Note: the PDK is modified. The flow below ran on IHP SG13G2 with a modified .lib file, in which the cells' delays, pin capacitances and power were randomly rescaled. The results are therefore not those of the original IHP SG13G2. The other PDK files (.lef, .gds, wire RC) are unchanged.

**src/rtl/serial_subtractor.sv**
```systemverilog
// serial_subtractor
//   Bit-serial subtractor: computes (a - b - bin) mod 2^WIDTH one bit per clock,
//   LSB first, through a single full-subtractor cell with a registered borrow.
//
// Parameters
//   WIDTH  operand width in bits (2..32)
//
// Ports
//   clk    rising-edge clock
//   rst_n  asynchronous active-low reset
//   start  begin a subtraction (accepted in IDLE or DONE)
//   a, b   minuend / subtrahend, captured on the accepting edge
//   bin    borrow in, captured on the accepting edge
//   busy   high while bits are being processed
//   done   one-cycle pulse when diff/bout take a new value
//   diff   result, held until the next completion
//   bout   borrow out (1 iff a < b + bin, unsigned)
//   ovf    two's-complement overflow; only present when the macro
//          SERIAL_SUB_OVERFLOW_EN is defined
module serial_subtractor #(
  parameter int WIDTH = 8
) (
  input  logic             clk,
  input  logic             rst_n,
  input  logic             start,
  input  logic [WIDTH-1:0] a,
  input  logic [WIDTH-1:0] b,
  input  logic             bin,
  output logic             busy,
  output logic             done,
  output logic [WIDTH-1:0] diff,
  output logic             bout
`ifdef SERIAL_SUB_OVERFLOW_EN
  ,
  output logic             ovf
`endif
);

  localparam int CW = $clog2(WIDTH);

  typedef enum logic [1:0] {IDLE, BUSY, DONE} state_t;

  state_t           state_q, state_d;
  logic [CW-1:0]    cnt_q, cnt_d;
  logic [WIDTH-1:0] a_sh_q, a_sh_d;
  logic [WIDTH-1:0] b_sh_q, b_sh_d;
  logic [WIDTH-1:0] res_q, res_d;
  logic             br_q, br_d;
  logic [WIDTH-1:0] diff_q, diff_d;
  logic             bout_q, bout_d;
  logic             busy_q, busy_d;
  logic             done_q, done_d;

  // full-subtractor cell on the current LSBs
  logic ai, bi, d_bit, br_nxt;

`ifdef SERIAL_SUB_OVERFLOW_EN
  // operand sign bits are shifted out of the shift registers, so keep them
  logic a_msb_q, a_msb_d;
  logic b_msb_q, b_msb_d;
  logic ovf_q, ovf_d;
`endif

  always_comb begin
    state_d = state_q;
    cnt_d   = cnt_q;
    a_sh_d  = a_sh_q;
    b_sh_d  = b_sh_q;
    res_d   = res_q;
    br_d    = br_q;
    diff_d  = diff_q;
    bout_d  = bout_q;
`ifdef SERIAL_SUB_OVERFLOW_EN
    a_msb_d = a_msb_q;
    b_msb_d = b_msb_q;
    ovf_d   = ovf_q;
`endif

    ai     = a_sh_q[0];
    bi     = b_sh_q[0];
    d_bit  = ai ^ bi ^ br_q;
    br_nxt = (~ai & bi) | (~(ai ^ bi) & br_q);

    case (state_q)
      IDLE, DONE: begin
        // DONE accepts start too, giving back-to-back operation
        if (start) begin
          state_d = BUSY;
          cnt_d   = '0;
          a_sh_d  = a;
          b_sh_d  = b;
          br_d    = bin;
          res_d   = '0;
`ifdef SERIAL_SUB_OVERFLOW_EN
          a_msb_d = a[WIDTH-1];
          b_msb_d = b[WIDTH-1];
`endif
        end else begin
          state_d = IDLE;
        end
      end
      BUSY: begin
        // start is ignored here; operands in flight are untouched
        a_sh_d = a_sh_q >> 1;
        b_sh_d = b_sh_q >> 1;
        br_d   = br_nxt;
        res_d  = {d_bit, res_q[WIDTH-1:1]};
        cnt_d  = cnt_q + CW'(1);
        if (cnt_q == CW'(WIDTH - 1)) begin
          state_d = DONE;
          diff_d  = {d_bit, res_q[WIDTH-1:1]};
          bout_d  = br_nxt;
`ifdef SERIAL_SUB_OVERFLOW_EN
          // d_bit is the result MSB on the final bit
          ovf_d   = (a_msb_q != b_msb_q) & (d_bit != a_msb_q);
`endif
        end
      end
      default: state_d = IDLE;
    endcase

    // outputs registered from the next state so they align with it
    busy_d = (state_d == BUSY);
    done_d = (state_d == DONE);
  end

  always_ff @(posedge clk or negedge rst_n) begin
    if (!rst_n) begin
      state_q <= IDLE;
      cnt_q   <= '0;
      a_sh_q  <= '0;
      b_sh_q  <= '0;
      res_q   <= '0;
      br_q    <= 1'b0;
      diff_q  <= '0;
      bout_q  <= 1'b0;
      busy_q  <= 1'b0;
      done_q  <= 1'b0;
`ifdef SERIAL_SUB_OVERFLOW_EN
      a_msb_q <= 1'b0;
      b_msb_q <= 1'b0;
      ovf_q   <= 1'b0;
`endif
    end else begin
      state_q <= state_d;
      cnt_q   <= cnt_d;
      a_sh_q  <= a_sh_d;
      b_sh_q  <= b_sh_d;
      res_q   <= res_d;
      br_q    <= br_d;
      diff_q  <= diff_d;
      bout_q  <= bout_d;
      busy_q  <= busy_d;
      done_q  <= done_d;
`ifdef SERIAL_SUB_OVERFLOW_EN
      a_msb_q <= a_msb_d;
      b_msb_q <= b_msb_d;
      ovf_q   <= ovf_d;
`endif
    end
  end

  assign busy = busy_q;
  assign done = done_q;
  assign diff = diff_q;
  assign bout = bout_q;
`ifdef SERIAL_SUB_OVERFLOW_EN
  assign ovf  = ovf_q;
`endif

endmodule
```
**config.mk**
```make
export PLATFORM = ihp-sg13g2
export DESIGN_NAME = serial_subtractor
export DESIGN_NICKNAME = d
export VERILOG_FILES = /design/src/rtl/serial_subtractor.sv
export SDC_FILE = /design/constraint.sdc
export NUM_CORES = 1
export LEC_CHECK = 0
export ABC_CLOCK_PERIOD_IN_PS = 1200
export BUFFER_PORTS_ARGS = -buffer_cell sg13g2_buf_4
export CAP_MARGIN = 40
export CORE_UTILIZATION = 56
export CTS_BUF_LIST = sg13g2_buf_4 sg13g2_buf_8
export CTS_CLUSTER_DIAMETER = 120
export DETAILED_ROUTE_END_ITERATION = 10
export LIB_FILES = /design/modified/sg13g2_stdcell_typ_1p20V_25C.lib
export PLACE_DENSITY = 0.89
export REMOVE_ABC_BUFFERS = 1
export SETUP_SLACK_MARGIN = 0.05
export SYNTH_ARGS = -nofsm -noshare
export SYNTH_HDL_FRONTEND = slang
export SYNTH_SLANG_ARGS = --single-unit
```
**constraint.sdc**
```tcl
create_clock -name clk -period 1.2 [get_ports clk]
set_input_delay 0.24 -clock clk [delete_from_list [all_inputs] [get_ports clk]]
set_output_delay 0.24 -clock clk [all_outputs]
set_load 0.03 [all_outputs]
```
**ihp-sg13g2_excerpts/config.mk**
```make
# Some lines of ihp-sg13g2/config.mk
# A value set with ?= is a default, which the design's own settings replace.
export DONT_USE_CELLS += \
sg13g2_lgcp_1 \
sg13g2_sighold \
sg13g2_slgcp_1 \
sg13g2_dfrbp_2
export IO_PLACER_V ?= Metal2
export IO_PLACER_H ?= Metal3
export CORE_MARGIN ?= 17.5
export PLACE_DENSITY ?= 0.65
export MIN_ROUTING_LAYER    ?= Metal2
export MAX_ROUTING_LAYER    ?= Metal5
```
**ihp-sg13g2_excerpts/tech.lef**
```lef
# Some lines of ihp-sg13g2/lef/sg13g2_tech.lef
LAYER Metal1
  TYPE ROUTING ;
  DIRECTION HORIZONTAL ;
  PITCH 0.42 ;
  WIDTH 0.16 ;
END Metal1
LAYER Metal2
  TYPE ROUTING ;
  DIRECTION VERTICAL ;
  PITCH 0.48 ;
  WIDTH 0.20 ;
END Metal2
LAYER Metal3
  TYPE ROUTING ;
  DIRECTION HORIZONTAL ;
  PITCH 0.42 ;
  WIDTH 0.20 ;
END Metal3
LAYER Metal4
  TYPE ROUTING ;
  DIRECTION VERTICAL ;
  PITCH 0.48 ;
  WIDTH 0.20 ;
END Metal4
LAYER Metal5
  TYPE ROUTING ;
  DIRECTION HORIZONTAL ;
  PITCH 0.42 ;
  WIDTH 0.20 ;
END Metal5
# Some lines of ihp-sg13g2/lef/sg13g2_stdcell.lef
SITE CoreSite
  CLASS CORE ;
  SIZE 0.48 BY 3.78 ;
END CoreSite
```
**ihp-sg13g2_excerpts/setRC.tcl**
```tcl
# Some lines of ihp-sg13g2/setRC.tcl
# kohm/um and pF/um, for estimates until the routed wires are extracted.
set_layer_rc -layer Metal2 -resistance 2.53519E-03 -capacitance 1.69121E-04
set_layer_rc -layer Metal3 -resistance 1.54329E-03 -capacitance 1.82832E-04
set_layer_rc -layer Metal4 -resistance 6.31424E-04 -capacitance 1.66454E-04
set_layer_rc -layer Metal5 -resistance 6.84051E-04 -capacitance 8.57431E-05
set_wire_rc -signal -resistance 2.07259E-03 -capacitance 1.73072E-04
set_wire_rc -clock -resistance 2.48603E-03 -capacitance 1.44812E-04
```
**ihp-sg13g2_excerpts/modified/cells.lib**
```liberty
/* Modified .lib (not the original IHP SG13G2 values) */
/* Excerpt of the modified library that the flow read. It holds, for a selection of cell families,
   the type with the most total area after synthesis of the first run. Some cells of the worst setup
   path after layout of the first run are included. Delay tables are given for some arcs of that
   path, cut to the rows and columns near its slews and loads. Of an arc's conditions, only those
   that set its delay on the path are kept. The other tables are samples, cut to their first index
   points. Everything else is left out. */
/* /design/modified/sg13g2_stdcell_typ_1p20V_25C.lib (modified) */
library (sg13g2_stdcell_typ_1p20V_25C) {
  delay_model : table_lookup;
  capacitive_load_unit (1,pf);
  leakage_power_unit : "1pW";
  time_unit : "1ns";
  voltage_unit : "1V";
  nom_voltage : 1.2;
  power_lut_template (POWER_7x7ds1) {
    variable_1 : input_transition_time;
    variable_2 : total_output_net_capacitance;
  }
  lu_table_template (TIMING_DELAY_7x7ds1) {
    variable_1 : input_net_transition;
    variable_2 : total_output_net_capacitance;
  }
  power_lut_template (passive_POWER_7x1ds1) {
    variable_1 : input_transition_time;
  }
  cell (sg13g2_a21oi_1) {
    area : 9.072;
    cell_leakage_power : 119.056;
    pin (Y) {
      direction : "output";
      function : "!((A1*A2)+B1)";
      timing () {
        related_pin : "A1";
        timing_sense : negative_unate;
        timing_type : combinational;
        cell_rise (TIMING_DELAY_7x7ds1) {
          index_1 ("0.0186, 0.0966");
          index_2 ("0.001, 0.0234");
          values ( \
            "0.03659, 0.139388", \
            "0.0566653, 0.164706" \
          );
        }
      }
    }
    pin (A1) {
      direction : "input";
      capacitance : 0.00268239;
    }
    pin (A2) {
      direction : "input";
      capacitance : 0.00271405;
    }
    pin (B1) {
      direction : "input";
      capacitance : 0.00256168;
    }
  }
  cell (sg13g2_buf_1) {
    area : 7.2576;
    pin (X) {
      direction : "output";
      function : "A";
      timing () {
        related_pin : "A";
        timing_sense : positive_unate;
        timing_type : combinational;
        cell_rise (TIMING_DELAY_7x7ds1) {
          index_1 ("0.174, 0.3294");
          index_2 ("0.001, 0.0234");
          values ( \
            "0.154644, 0.254461", \
            "0.198033, 0.302029" \
          );
        }
      }
    }
    pin (A) {
      direction : "input";
      capacitance : 0.00185598;
    }
  }
  cell (sg13g2_buf_8) {
    area : 23.5872;
    cell_leakage_power : 512.591;
    pin (X) {
      direction : "output";
      function : "A";
      internal_power () {
        related_pin : "A";
        rise_power (POWER_7x7ds1) {
          index_1 ("0.0186, 0.0966");
          index_2 ("0.001, 0.1872, 0.312");
          values ( \
            "0.0446563, 0.0497635, 0.0500219", \
            "0.0437766, 0.0473106, 0.0485326" \
          );
        }
      }
    }
    pin (A) {
      direction : "input";
      capacitance : 0.00702394;
    }
  }
  cell (sg13g2_dfrbpq_1) {
    area : 48.9888;
    cell_leakage_power : 290.994;
    pin (Q) {
      direction : "output";
      function : "IQ";
    }
    pin (CLK) {
      direction : "input";
      capacitance : 0.00315744;
      internal_power () {
        rise_power (passive_POWER_7x1ds1) {
          index_1 ("0.0186, 0.0966, 0.174");
          values ( \
            "0.0104945, 0.0101275, 0.0101526" \
          );
        }
      }
    }
    pin (D) {
      direction : "input";
      capacitance : 0.00161837;
    }
    pin (RESET_B) {
      direction : "input";
      capacitance : 0.00579879;
    }
    ff (IQ,IQN) {
      clear : "RESET_B'";
      clocked_on : "CLK";
      next_state : "D";
    }
  }
  cell (sg13g2_dfrbpq_2) {
    area : 50.8032;
    pin (Q) {
      direction : "output";
      function : "IQ";
      timing () {
        related_pin : "CLK";
        timing_sense : non_unate;
        timing_type : rising_edge;
        cell_rise (TIMING_DELAY_7x7ds1) {
          index_1 ("0.0186, 0.0966");
          index_2 ("0.001, 0.0468");
          values ( \
            "0.185902, 0.265562", \
            "0.227581, 0.307231" \
          );
        }
      }
    }
    pin (CLK) {
      direction : "input";
      capacitance : 0.00316813;
    }
    pin (D) {
      direction : "input";
      capacitance : 0.00162254;
    }
    pin (RESET_B) {
      direction : "input";
      capacitance : 0.00584902;
    }
    ff (IQ,IQN) {
      clear : "RESET_B'";
      clocked_on : "CLK";
      next_state : "D";
    }
  }
  cell (sg13g2_inv_1) {
    area : 5.4432;
    cell_leakage_power : 30.2415;
    pin (Y) {
      direction : "output";
      function : "!(A)";
      timing () {
        related_pin : "A";
        timing_sense : negative_unate;
        timing_type : combinational;
        cell_rise (TIMING_DELAY_7x7ds1) {
          index_1 ("0.0186, 0.0966, 0.174");
          index_2 ("0.001, 0.0234, 0.039");
          values ( \
            "0.0193308, 0.0798031, 0.120449", \
            "0.0374434, 0.119736, 0.162001", \
            "0.0464917, 0.151368, 0.198563" \
          );
        }
      }
    }
    pin (A) {
      direction : "input";
      capacitance : 0.00346961;
    }
  }
  cell (sg13g2_mux2_1) {
    area : 18.144;
    cell_leakage_power : 155.194;
    pin (X) {
      direction : "output";
      function : "(!S*A0)+(S*A1)";
      timing () {
        related_pin : "A0";
        timing_sense : positive_unate;
        timing_type : combinational;
        cell_rise (TIMING_DELAY_7x7ds1) {
          index_1 ("0.0186, 0.0966");
          index_2 ("0.001, 0.0234, 0.039");
          values ( \
            "0.0699862, 0.132546, 0.171869", \
            "0.101446, 0.1643, 0.203709" \
          );
        }
      }
      internal_power () {
        related_pin : "S";
        rise_power (POWER_7x7ds1) {
          index_1 ("0.0186, 0.0966");
          index_2 ("0.001, 0.0234, 0.039");
          values ( \
            "0.00934907, 0.00974109, 0.00976942", \
            "0.00925499, 0.00962713, 0.00968728" \
          );
        }
      }
    }
    pin (A0) {
      direction : "input";
      capacitance : 0.00316983;
    }
    pin (A1) {
      direction : "input";
      capacitance : 0.00328846;
    }
    pin (S) {
      direction : "input";
      capacitance : 0.00575735;
    }
  }
  cell (sg13g2_nand2_1) {
    area : 7.2576;
    cell_leakage_power : 64.9965;
    pin (Y) {
      direction : "output";
      function : "!(A*B)";
    }
    pin (A) {
      direction : "input";
      capacitance : 0.00349198;
    }
    pin (B) {
      direction : "input";
      capacitance : 0.00360353;
    }
  }
  cell (sg13g2_nand3_1) {
    area : 9.072;
    pin (Y) {
      direction : "output";
      function : "!(A*B*C)";
      timing () {
        related_pin : "C";
        timing_sense : negative_unate;
        timing_type : combinational;
        cell_fall (TIMING_DELAY_7x7ds1) {
          index_1 ("0.0186, 0.0966");
          index_2 ("0.001, 0.0234");
          values ( \
            "0.053722, 0.180962", \
            "0.0779193, 0.210337" \
          );
        }
      }
    }
    pin (A) {
      direction : "input";
      capacitance : 0.00348452;
    }
    pin (B) {
      direction : "input";
      capacitance : 0.00364148;
    }
    pin (C) {
      direction : "input";
      capacitance : 0.0036048;
    }
  }
  cell (sg13g2_nor2_1) {
    area : 7.2576;
    pin (Y) {
      direction : "output";
      function : "!(A+B)";
      timing () {
        related_pin : "B";
        timing_sense : negative_unate;
        timing_type : combinational;
        cell_rise (TIMING_DELAY_7x7ds1) {
          index_1 ("0.0186, 0.0966, 0.174");
          index_2 ("0.001, 0.0234");
          values ( \
            "0.0450135, 0.213213", \
            "0.0740642, 0.258049", \
            "0.0897562, 0.30029" \
          );
        }
      }
    }
    pin (A) {
      direction : "input";
      capacitance : 0.00264539;
    }
    pin (B) {
      direction : "input";
      capacitance : 0.00253958;
    }
  }
  cell (sg13g2_nor2b_1) {
    area : 9.072;
    cell_leakage_power : 83.3651;
    pin (Y) {
      direction : "output";
      function : "!(A+!B_N)";
    }
    pin (A) {
      direction : "input";
      capacitance : 0.00254343;
    }
    pin (B_N) {
      direction : "input";
      capacitance : 0.00197136;
    }
  }
  cell (sg13g2_o21ai_1) {
    area : 9.072;
    cell_leakage_power : 60.7872;
    pin (Y) {
      direction : "output";
      function : "!((A1+A2)*B1)";
      timing () {
        related_pin : "A1";
        timing_sense : negative_unate;
        timing_type : combinational;
        cell_rise (TIMING_DELAY_7x7ds1) {
          index_1 ("0.0186, 0.0966");
          index_2 ("0.001, 0.0234");
          values ( \
            "0.0962518, 0.322023", \
            "0.137302, 0.368686" \
          );
        }
      }
    }
    pin (A1) {
      direction : "input";
      capacitance : 0.003911;
    }
    pin (A2) {
      direction : "input";
      capacitance : 0.0038751;
    }
    pin (B1) {
      direction : "input";
      capacitance : 0.00372317;
    }
  }
  cell (sg13g2_or2_1) {
    area : 9.072;
    cell_leakage_power : 88.4691;
    pin (X) {
      direction : "output";
      function : "(A+B)";
      timing () {
        related_pin : "A";
        timing_sense : positive_unate;
        timing_type : combinational;
        cell_rise (TIMING_DELAY_7x7ds1) {
          index_1 ("0.0186, 0.0966");
          index_2 ("0.001, 0.0234");
          values ( \
            "0.0772224, 0.167607", \
            "0.128137, 0.219238" \
          );
        }
      }
    }
    pin (A) {
      direction : "input";
      capacitance : 0.00204906;
    }
    pin (B) {
      direction : "input";
      capacitance : 0.00190661;
    }
  }
  cell (sg13g2_xor2_1) {
    area : 14.5152;
    cell_leakage_power : 103.498;
    pin (X) {
      direction : "output";
      function : "(A^B)";
      timing () {
        related_pin : "B";
        timing_sense : positive_unate;
        timing_type : combinational;
        when : "!A";
        cell_fall (TIMING_DELAY_7x7ds1) {
          index_1 ("0.0186, 0.0966");
          index_2 ("0.001, 0.0234");
          values ( \
            "0.0858224, 0.150389", \
            "0.118909, 0.185006" \
          );
        }
      }
    }
    pin (A) {
      direction : "input";
      capacitance : 0.00712413;
    }
    pin (B) {
      direction : "input";
      capacitance : 0.00636816;
    }
  }
}
```
# results with the modified .lib
* Yosys cells after proc, flatten, opt, wreduce, memory -nomap -nowiden
Index checks and enable logic that the tools add are counted.
** Operators by class
- Bitwise gates (word level) :: 7
- Add/sub/neg operators :: 1
- Muxes and demuxes :: 13
- Equal/unequal tests :: 6
- Reduce and logical (&&, ||, !) cells :: 5
** Operator list (count)
- 8-bit one-hot mux with 2 select lines :: 3
- 8-bit two-way mux :: 3
- 3-bit one-hot mux with 2 select lines :: 1
- 2-bit by 1-bit equality test with 1-bit output, second input constant :: 2
- 2-bit equality test, second input constant :: 2
- 2-bit one-hot mux with 2 select lines :: 1
- 2-bit AND reduction :: 2
- 3-bit by 1-bit adder with 3-bit output, second input constant :: 1
- 3-bit equality test, second input constant :: 1
- 3-bit two-way mux :: 1
- 1-bit bitwise AND :: 2
- 2-bit zero test :: 1
- 1-bit two-way mux :: 2
- 2-bit two-way mux :: 1
- 2-bit != test, second input constant :: 1
- 1-bit inverter :: 2
- 1-bit one-hot mux with 2 select lines :: 1
- 2-bit nonzero test :: 1
- 2-bit OR reduction :: 1
- 1-bit bitwise XOR :: 2
- 1-bit OR :: 1
** Storage, ports and cells
- Register bits :: 41
- Output and inout port bits :: 11
- Word-level logic and storage cells :: 42

* Logic depth before layout (Yosys ltp)
Gate-level depths: netlist of the first run.
- Word-level depth :: 5
- Depth in mapped cells :: 6

* Least setup slack after synthesis of the first run
Ideal clock, no wire load.
- Kind :: flip-flop to flip-flop
- From :: reg busy (netlist name)
- To :: reg br_q
- Clock period less this slack :: 1.117 ns
- Setup slack :: 0.083 ns
- Arrival :: 0.983 ns
- Required time :: 1.066 ns
- Stages on the path, launching flop included :: 7
- Cell sequence :: dfrbpq_1 nor2b_2 buf_8 nor2_2 buf_8 a22oi_1 nand2_1
** RTL lines
- to (signal assigned) :: RTL line 150 : br_q <= br_d;
- to (decl) :: RTL line 48 : logic br_q, br_d;

* Cells and area after synthesis of the first run, for the excerpt's cell types
** Cells by type
- dfrbpq_1 :: count 38, area 1861.6 µm²
- mux2_1 :: count 12, area 217.7 µm²
- buf_8 :: count 7, area 165.1 µm²
- o21ai_1 :: count 16, area 145.2 µm²
- nand2_1 :: count 18, area 130.6 µm²
- a21oi_1 :: count 13, area 117.9 µm²
- nor2b_1 :: count 12, area 108.9 µm²
- inv_1 :: count 8, area 43.5 µm²
- xor2_1 :: count 2, area 29.0 µm²
- nor2_1 :: count 3, area 21.8 µm²
- nand3_1 :: count 2, area 18.1 µm²
- or2_1 :: count 1, area 9.1 µm²
- other types (9) :: count 19, area 219.2 µm²
- total :: count 151, area 3087.8 µm²

* Slew, load and delay along the final worst setup path of the first run
With extracted wires. A load is pins plus wire; the timer also models wire resistance, so a delay can differ from the table's value at that load.
** Start of the path
- Kind :: flip-flop to flip-flop
- Launch clock arrival :: 0.3341 ns
** Arc by arc
- dfrbpq_2 :: arc CLK -> Q, edge in and out rise -> rise, wire delay to the input 0.0000 ns, input slew 0.0624 ns, load capacitance 0.0223 pF, arc delay 0.2463 ns
- nor2b_2 :: arc B_N -> Y, edge in and out rise -> rise, wire delay to the input 0.0002 ns, input slew 0.0634 ns, load capacitance 0.0358 pF, arc delay 0.2578 ns
- buf_1 :: arc A -> X, edge in and out rise -> rise, wire delay to the input 0.0007 ns, input slew 0.2089 ns, load capacitance 0.0058 pF, arc delay 0.1861 ns
- nand3_1 :: arc C -> Y, edge in and out rise -> fall, wire delay to the input 0.0001 ns, input slew 0.0590 ns, load capacitance 0.0068 pF, arc delay 0.0997 ns
- xor2_1 :: arc B -> X, edge in and out fall -> fall, wire delay to the input 0.0000 ns, input slew 0.0849 ns, load capacitance 0.0048 pF, arc delay 0.1252 ns
- nor2_1 :: arc B -> Y, edge in and out fall -> rise, wire delay to the input 0.0000 ns, input slew 0.0618 ns, load capacitance 0.0034 pF, arc delay 0.0802 ns
** At the end point
- Arrival :: 1.3305 ns
- Required time :: 1.4052 ns
- Setup slack :: 0.0747 ns

# results with the modified .lib
==> results.txt, run 1 <==
Ports -> 31
number of port buffers -> 30
crit path max fanout -> 8
Die Y -> 109.3 um
Startpoint Class -> register
worst path bufs/invs -> 1
DR pass1 iterations -> 4
Starting Density -> 0.5817
initial antenna violation count -> 0
worst reg2reg path depth -> 5
Synth cell types -> 21
Final setup viols -> 0
pwr/cell area -> 1191 nW/um^2
post-detail-place hpwl -> 4005 um
Skew-Pair Late Insertion Delay -> 0.34 ns
DR vias/cell -> 5.775
VDD IR-drop max -> 0.008748 V
Crit Path Class -> reg2reg
WL Metal2 -> 2720 um
row count -> 19
FF-to-FF End -> cnt_q[2]
DR iter-0 viols -> 98
CTS root buffer -> buf_4
clk buf depth -> 2
TritonCTS clock tree -> done
grt ovf -> 0
max-fanout violation count -> 0
All-Layer GR Usage -> 0.06386
Area Growth Syn to Fin -> 20.74%
Pins Over Slew Limit -> 0
Fmax -> 0.8887 GHz
status -> complete, no violations
antenna cell count -> 0
CP delay by family, top -> simple AND/OR/NAND/NOR gates
Inst Count DP -> 199
most common cell after layout, fill and taps aside -> buf_4
Least-Margin Pin Slew -> 0.3337 ns
sequential area share after synthesis -> 0.6029
Final Skew -> 0.01032 ns
Worst EP required -> 1.41 ns
vias in the first global route -> 1291
clk sinks -> 38
DR WL Metal3 -> 2232 um
max-cap violations -> 0
max incr delay on CP -> 0.26 ns
Hold Vio Cnt, Final -> 0
cells along the critical path -> nor2b_2 -> buf_1 -> nand3_1 -> xor2_1 -> nor2_1
commonest non-fill, non-tap cells in the layout -> buf_4 (39), dfrbpq_1 (37), buf_1 (20)
Die W -> 109.3 um
Hold Path Depth -> 3
first-pass GRT wire length -> 8445 um
final std cells w/o fill -> 213
synthesized flop and latch total -> 38
Crit. End Element -> register
RePlAce Congestion -> 0.4910
Design Power -> 4.442 mW
CTS Buf Count -> 9
routed wire length -> 5056 um
Synth Instances -> 151
Clk pin slew, worst setup/hold paths -> 0.07 ns
CP max-delay cell -> nor2b_2
WL Metal4 -> 103 um
nets@finish -> 233
Tcrit/Tclk final -> 0.9377
top_reg_cell synth -> dfrbpq_1
WP data arrival -> 1.33 ns
Hold Path End -> a_sh_q[7]
slew margin rel. -> 0.8669
CTS H-tree depth -> 3
hold path start -> a[7]
number of routed nets with antenna violations -> 0
worst min-delay path class -> in2reg
core area -> 5309 um^2
post-synthesis cell area -> 3088 um^2
highest routing layer actually used -> Metal4
fin crit period -> 1.125 ns
Synth warnings -> 1
# DRC -> 0
register-to-register setup slack -> 0.07 ns
largest net degree at the start of global routing -> 9
Die ar. -> 11940 um^2
r2r startpoint -> busy
Leak -> 73.73 nW
unrepaired setup endpoints after global routing -> yes
Filler cells -> 224
Tapcells -> 0
via count -> 1230
syn_area_per_cell -> 20.45 um^2
per-cell routed wire length -> 23.74 um
share of layout cells above drive strength 1 -> 0.2582
==> synthesized netlist by cell type, types with 3 or more instances <==
master	number	area, um^2
inv_1	8	43.55
nand2_1	18	130.6
nor2b_1	12	108.9
mux2_1	12	217.7
dfrbpq_1	38	1862
a22oi_1	9	97.64
nor2_1	3	21.77
buf_8	7	165.1
a21oi_1	13	117.9
o21ai_1	16	145.2
==> final cells by class <==
cell class,count,area (um^2),share of cell area
clock buffer,9,130.6,0.03504
clock inverter,2,10.89,0.002920
inverter,9,50.80,0.01363
multi-input combinational,95,987.0,0.2647
sequential,38,1863,0.4998
timing repair buffer,60,685.8,0.1839
==> timing repair <==
item | 4_1_cts | 5_1_grt
hold endpoints to repair | 0 | 0
endpoints found under the setup margin | 8 | 25
gates resized for setup | 2 | 4
hold buffers | 0 | 0
setup buffers | 3 | 1
pin swaps | 0 | 0
==> where the power goes <==
part           internal [mW]  switching (mW)  total [mW]
Sequential              2.26           0.207        2.47
Combinational          0.675           0.672        1.35
Clock                  0.337           0.288       0.625
==> cells by family after synthesis <==
| group | count (synthesis) | synth area share |
|---|---|---|
| mux | 12 | 0.07051 |
| compound gates | 40 | 0.1251 |
| buf+inv | 18 | 0.07756 |
| flops | 38 | 0.6029 |
| simple gates | 40 | 0.1099 |
| xor+xnor | 3 | 0.01410 |
==> layer usage <==
layer	vias up	GRT usage
Metal1	668	-
Metal2	547	0.1715
Metal3	15	0.09447
Metal4	0	0
Metal5	-	0
==> per-stage QoR <==
| step | utilization | instance area, um^2 | hold WS [ns] | worst slack [ns] | TNS [ns] |
|---|---|---|---|---|---|
| 6_report | 0.7023 | 3729 | 0.1177 | 0.07473 | 0 |
| 5_1_grt | 0.7023 | 3729 | 0.09680 | -0.004423 | -0.004423 |
| 4_1_cts | 0.6989 | 3710 | 0.1163 | 0.02768 | 0 |
| 3_5_place_dp | 0.6675 | 3544 | 0.3019 | -0.03325 | -0.09902 |
| 3_3_place_gp | 0.6675 | 3544 | 0.3025 | 0.02850 | 0 |
| 2_1_floorplan | - | 2899 | 0.2880 | -0.5180 | -6.591 |
==> worst max-delay path by stage <==
stage,to,start,cells past startpoint,slack [ns]
6_report,cnt_q[2],busy,5,0.07
4_1_cts,cnt_q[1],busy,4,0.03
5_1_grt,cnt_q[2],busy,5,-0.004
2_1_floorplan,cnt_q[1],busy,4,-0.52
3_3_place_gp,a_sh_q[2],start,7,0.03
3_5_place_dp,a_sh_q[4],start,7,-0.03
==> worst reg2reg max path: stages, from the launching register on <==
cell and delay (ns):
dfrbpq_2 0.25, nor2b_2 0.26, buf_1 0.19, nand3_1 0.10, xor2_1 0.13, nor2_1 0.08
==> flip-flops by register name (all words and copies together) (netlist names) <==
name	count
done	1
busy	1
br_q	1
cnt_q	3
bout	1
res_q	7
diff	8
a_sh_q	8
b_sh_q	8
No activity file was read; power rests on OpenSTA's default activity.
==> run 2, diff against run 1 <==
Settings changed: ABC_CLOCK_PERIOD_IN_PS 1200 to 1300, CORE_UTILIZATION 56 to 61, HOLD_SLACK_MARGIN set to 0.05, PLACE_DENSITY 0.89 to 0.95.
Clock period 1.2 ns to 1.3 ns, I/O delays scaled along.
# results with the modified .lib
==> results.txt, run 2 (same netlist as run 1, synthesis figures left out) <==
status -> complete, no violations
Final Skew -> 0.007409 ns (-0.002909 ns)
r2r startpoint -> busy
Hold Vio Cnt, Final -> 0 (unchanged)
Die ar. -> 11270 um^2 (-5.6%)
unrepaired setup endpoints after global routing -> yes
Die Y -> 106.2 um (-2.8%)
clk buf depth -> 2 (unchanged)
pwr/cell area -> 1113 nW/um^2 (-6.6%)
CTS H-tree depth -> 3 (unchanged)
setup slack after layout -> 0.1213 ns (+0.04652 ns)
vias in the first global route -> 1263 (-2.2%)
row count -> 18 (-1)
CTS root buffer -> buf_4
Design Power -> 4.067 mW (-8.4%)
routed wire length -> 5041 um (-0.30%)
per-cell routed wire length -> 24.59 um (+3.6%)
commonest non-fill, non-tap cells in the layout -> buf_4 (40), dfrbpq_1 (38), nand2_1 (18)
clk sinks -> 38 (unchanged)
first-pass GRT wire length -> 8157 um (-3.4%)
Final setup viols -> 0 (unchanged)
Clk pin slew, worst setup/hold paths -> 0.07 ns (about the same)
FF-to-FF End -> a_sh_q[6]
# DRC -> 0 (unchanged)
Leak -> 58.27 nW (-21%)
All-Layer GR Usage -> 0.06854 (+0.004686)
Placed Area -> 3500 um^2 (-1.2%)
crit path from -> busy
Ports -> 31 (unchanged)
Area Growth Syn to Fin -> 18.33%
CTS Buf Count -> 9 (unchanged)
largest net degree at the start of global routing -> 9 (unchanged)
nets@finish -> 225 (-3.4%)
worst reg2reg path depth -> 5 (unchanged)
max-cap violations -> 0 (unchanged)
Tcrit/Tclk final -> 0.9067 (-0.03100)
Hold Path Depth -> 3 (unchanged)
via count -> 1208 (-1.8%)
RePlAce Congestion -> 0.4834 (-1.5%)
Fmax -> 0.8484 GHz (-4.5%)
Starting Density -> 0.6432 (+0.06155)
WP data arrival -> 1.36 ns (+0.03 ns)
fin crit period -> 1.179 ns (+0.05348 ns)
final std cells w/o fill -> 205 (-3.8%)
crit path max fanout -> 6 (-2)
Worst EP required -> 1.48 ns (+0.07 ns)
TritonCTS clock tree -> done
Die W -> 106.2 um (-2.8%)
VDD IR-drop max -> 0.01750 V (+100%)
Crit. End Element -> register
Startpoint Class -> register
share of layout cells above drive strength 1 -> 0.2488 (-0.009435)
DR vias/cell -> 5.893 (+2.0%)
DR WL Metal3 -> 1818 um (-19%)
Pins Over Slew Limit -> 0 (unchanged)
core area -> 4801 um^2 (-9.6%)
post-route design area -> 3654 um^2 (-2.0%)
grt ovf -> 0 (unchanged)
number of routed nets with antenna violations -> 0 (unchanged)
Tapcells -> 0 (unchanged)
WL Metal4 -> 114 um (+11%)
slew margin rel. -> 0.8463 (-0.02061)
max-fanout violation count -> 0 (unchanged)
register-to-register setup slack -> 0.12 ns (+0.05 ns)
worst min-delay path class -> in2reg
most common cell after layout, fill and taps aside -> buf_4
WL Metal2 -> 3109 um (+14%)
minimum setup slack after placement -> 0.03024 ns (+0.06349 ns)
number of port buffers -> 30 (unchanged)
antenna cell count -> 0 (unchanged)
DR iter-0 viols -> 103 (+5.1%)
cts hold-fix bufs -> 0 (unchanged)
Crit Path Class -> reg2reg
DR pass1 iterations -> 4 (unchanged)
post-detail-place hpwl -> 3995 um (-0.26%)
Filler cells -> 195 (-13%)
initial antenna violation count -> 0 (unchanged)
Worst Setup EP -> a_sh_q[6]
Least-Margin Pin Slew -> 0.3853 ns (+0.05167 ns)
Skew-Pair Late Insertion Delay -> 0.34 ns (about the same)
Inst Count DP -> 194 (-2.5%)
[run 2: cell types whose count changed in the layout (fill, tap and decap cells not counted)]
cell      before  now
buf_2          9    6
dfrbpq_1      37   38
buf_4         39   40
dfrbpq_2       1    0
buf_1         20   15
buf_8          1    0
[run 2: through the flow]
| step | util | setup TNS (ns) | hold WS [ns] |
|---|---|---|---|
| floorplan | - | -4.008 | 0.2880 |
| global placement | 0.7290 | 0 | 0.2992 |
| detailed placement | 0.7290 | 0 | 0.3078 |
| CTS | 0.7589 | 0 | 0.1237 |
| global route | 0.7611 | 0 | 0.1210 |
| finish | 0.7611 | 0 | 0.1327 |
[run 2: critical path: stages, from the launching register on]
cell and delay (ns):
dfrbpq_1 0.27, nor2b_2 0.22, buf_2 0.19, buf_2 0.19, nand2_1 0.08, o21ai_1 0.07
[run 2: worst min path at each step]
stage	startpoint	slack [ns]	end
after floorplan	res_q[1]	0.29	res_q[1]
after global placement	a_sh_q[7]	0.30	a_sh_q[7]
after detailed placement	a_sh_q[7]	0.31	a_sh_q[7]
after CTS	a[7]	0.12	a_sh_q[7]
after global routing	b[7]	0.12	b_sh_q[7]
final	a[7]	0.13	a_sh_q[7]
[run 2: what timing repair did]
| item | 4_1_cts | 5_1_grt |
|---|---|---|
| gates resized for setup | 1 | 4 |
| setup buffers | 0 | 0 |
| setup endpoints to repair | 3 | 14 |
[run 2: layer usage]
layer | GRT usage | share of wire | vias to the layer above
Metal1 | - | - | 655
Metal2 | 0.2034 | 0.62 | 526
Metal3 | 0.08605 | 0.36 | 27
Metal4 | 0 | 0.023 | 0
Metal5 | 0 | 0 | -
[run 2: final cells by class]
cell class / count / area [um^2] / share of cell area
sequential: 38 / 1862 / 0.5094
multi-input combinational: 95 / 987.0 / 0.2701
timing repair buffer: 52 / 613.3 / 0.1678
clock buffer: 9 / 130.6 / 0.03575
inverter: 9 / 50.80 / 0.01390
clock inverter: 2 / 10.89 / 0.002979
[run 2: report_power, final]
group	switching (mW)	total, mW	internal [mW]
Combinational	0.627	1.21	0.586
Clock	0.267	0.578	0.311
Sequential	0.190	2.28	2.09
==> run 3, diff against run 2 <==
--- a/config.mk
+++ b/config.mk
@@ -10,4 +10,4 @@
 export CAP_MARGIN = 40
-export CORE_UTILIZATION = 61
-export CTS_BUF_LIST = sg13g2_buf_4 sg13g2_buf_8
+export CORE_UTILIZATION = 59
+export CTS_BUF_LIST = sg13g2_buf_16
 export CTS_CLUSTER_DIAMETER = 120
@@ -16,3 +16,3 @@
 export LIB_FILES = /design/modified/sg13g2_stdcell_typ_1p20V_25C.lib
-export PLACE_DENSITY = 0.95
+export PLACE_DENSITY = 0.93
 export REMOVE_ABC_BUFFERS = 1
==> constraint.sdc (replaced) <==
create_clock -name clk -period 1.3 [get_ports clk]
set_input_delay 0.39 -clock clk [delete_from_list [all_inputs] [get_ports clk]]
set_output_delay 0.39 -clock clk [all_outputs]
set_load 0.03 [all_outputs]
# results with the modified .lib
==> results.txt, run 3 (same netlist as run 1, synthesis figures left out) <==
share of layout cells above drive strength 1 -> 0.2570 (+0.008229)
CP delay by family, top -> buffers and inverters
CTS H-tree depth -> 3 (unchanged)
final core occ -> 0.8237 (+0.06256)
DR WL Metal3 -> 2556 um (+41%)
max-fanout violation count -> 0 (unchanged)
DR vias/cell -> 7.005 (+19%)
r2r startpoint -> busy
post-route design area -> 4035 um^2 (+10%)
Net Switching -> 1.360 mW (+26%)
hold path start -> b_sh_q[7]
Design Power -> 5.341 mW (+31%)
Fmax -> 0.8005 GHz (-5.6%)
All-Layer GR Usage -> 0.08373 (+0.01519)
TritonCTS clock tree -> done
Area Growth Syn to Fin -> 30.67%
worst reg2reg path depth -> 6 (+1)
Startpoint Class -> register
hold slack -> 0.3254 ns (+0.1928 ns)
worst min-delay path class -> reg2reg
minimum setup slack after placement -> -0.1980 ns (-0.2282 ns)
Pins Over Slew Limit -> 0 (unchanged)
Final setup viols -> 0 (unchanged)
Clk pin slew, worst setup/hold paths -> 0.03 ns (-0.04 ns)
crit path max fanout -> 7 (+1)
cts hold-fix bufs -> 0 (unchanged)
Least-Margin Pin Slew -> 0.3808 ns (-0.004491 ns)
Die Y -> 107.3 um (+1.1%)
WL Metal4 -> 735 um (+540%)
commonest non-fill, non-tap cells in the layout -> dfrbpq_1 (37), buf_4 (31), buf_1 (23)
Tapcells -> 0 (unchanged)
Leak -> 59.45 nW (+2.0%)
unrepaired setup endpoints after global routing -> yes
status -> complete, no violations
vias in the first global route -> 1368 (+8.3%)
RePlAce Congestion -> 0.4708 (-2.6%)
largest net degree at the start of global routing -> 9 (unchanged)
# DRC -> 0 (unchanged)
Comb pwr share -> 0.263 (-0.035)
fin crit period -> 1.249 ns (+0.07053 ns)
DR iter-0 viols -> 112 (+8.7%)
Tcrit/Tclk final -> 0.9610 (+0.05425)
Crit Path Class -> reg2reg
antenna cell count -> 0 (unchanged)
most common cell after layout, fill and taps aside -> dfrbpq_1
Worst EP required -> 1.41 ns (-0.07 ns)
Flop pwr share -> 0.436 (-0.124)
Starting Density -> 0.6304 (-0.01286)
max incr delay on CP -> 0.25 ns (-0.02 ns)
clk buf depth -> 2 (unchanged)
post-detail-place hpwl -> 4405 um (+10%)
number of routed nets with antenna violations -> 0 (unchanged)
Die W -> 107.3 um (+1.1%)
VDD IR-drop max -> 0.009886 V (-44%)
CTS root buffer -> buf_16
WP data arrival -> 1.36 ns (about the same)
per-cell routed wire length -> 32.94 um (+34%)
pwr/cell area -> 1324 nW/um^2 (+19%)
Final Skew -> 0.004284 ns (-0.003125 ns)
Skew-Pair Late Insertion Delay -> 0.24 ns (-0.10 ns)
setup slack after layout -> 0.05072 ns (-0.07053 ns)
core area -> 4899 um^2 (+2.0%)
grt ovf -> 0 (unchanged)
cells along the critical path -> nor2b_2 -> buf_2 -> nor2_2 -> buf_2 -> a22oi_1 -> nand2_1
slew margin rel. -> 0.8481 (+0.001791)
Hold Path End -> b_sh_q[7]
switching share of power -> 0.2547 (-0.01179)
Hold Vio Cnt, Final -> 0 (unchanged)
worst path bufs/invs -> 2 (unchanged)
DR pass1 iterations -> 4 (unchanged)
routed wire length -> 7050 um (+40%)
max-cap violations -> 0 (unchanged)
number of port buffers -> 30 (unchanged)
first-pass GRT wire length -> 9892 um (+21%)
FF-to-FF End -> br_q
Int Pwr -> 3.980 mW (+33%)
highest routing layer actually used -> Metal5
clk sinks -> 38 (unchanged)
Placed Area -> 3514 um^2 (+0.41%)
initial antenna violation count -> 0 (unchanged)
nets@finish -> 234 (+4.0%)
row count -> 18 (unchanged)
CTS Buf Count -> 9 (unchanged)
CP max-delay cell -> nor2b_2
Crit. End Element -> register
Die ar. -> 11520 um^2 (+2.3%)
Clk network pwr share -> 0.301 (+0.159)
register-to-register setup slack -> 0.05 ns (-0.07 ns)
WL Metal2 -> 3757 um (+21%)
Ports -> 31 (unchanged)
CP dominant cell by count -> buf_2
via count -> 1499 (+24%)
Hold Path Depth -> 2 (-1)
[run 3: cell types whose count changed in the layout (fill, tap and decap cells not counted), moves of 2 or more]
cell | before | now
buf_4 | 40 | 31
buf_1 | 15 | 23
buf_16 | 0 | 9
buf_8 | 0 | 2
[run 3: cell type report]
cell class	instances	area, um^2
Inverter	9	50.80
Clock inverter	2	10.89
Timing Repair Buffer	61	709.4
Sequential cell	38	1863
Fill cell	155	863.7
Multi-Input combinational cell	95	992.5
Clock buffer	9	408.2
[run 3: per-stage QoR]
stage | TNS, ns | std cells
after floorplan | -4.008 | 142
after global routing | -0.01880 | 214
after CTS | 0 | 209
after detailed placement | -1.046 | 196
final | 0 | 214
after global placement | -0.2811 | 196
[run 3: repair_timing]
item,4_1_cts,5_1_grt
hold endpoints to repair,0,0
resized for setup,3,10
setup endpoints to repair,6,24
pin swaps,0,7
setup buffers,2,5
[run 3: power by group through the flow]
stage / registers, mW / clock network [mW] / logic (mW)
after floorplan: 2.38 / 0 / 0.581
after global placement: 2.28 / 0 / 1.12
after detailed placement: 2.31 / 0 / 1.20
after CTS: 2.31 / 1.61 / 1.26
after global routing: 2.36 / 1.66 / 1.52
final: 2.33 / 1.61 / 1.41
[run 3: worst min-delay path, stage by stage (launching register included)]
cell and delay [ns]:
dfrbpq_1 0.20, a22oi_1 0.06, inv_1 0.03
[run 3: how the worst max path moves through the flow]
stage	endpoint	cells after the start	startpoint	slack, ns
final	br_q	6	busy	0.05
after global placement	b_sh_q[4]	5	start	-0.04
after detailed placement	a_sh_q[5]	5	start	-0.20
after global routing	cnt_q[1]	5	busy	-0.01
after CTS	a_sh_q[5]	4	busy	0.03
after floorplan	cnt_q[1]	4	busy	-0.42
[run 3: routing by layer]
metal | vias to the layer above | track usage
Metal5 | - | 0
Metal4 | 2 | 0.005963
Metal3 | 109 | 0.1048
Metal2 | 715 | 0.2423
Metal1 | 673 | -
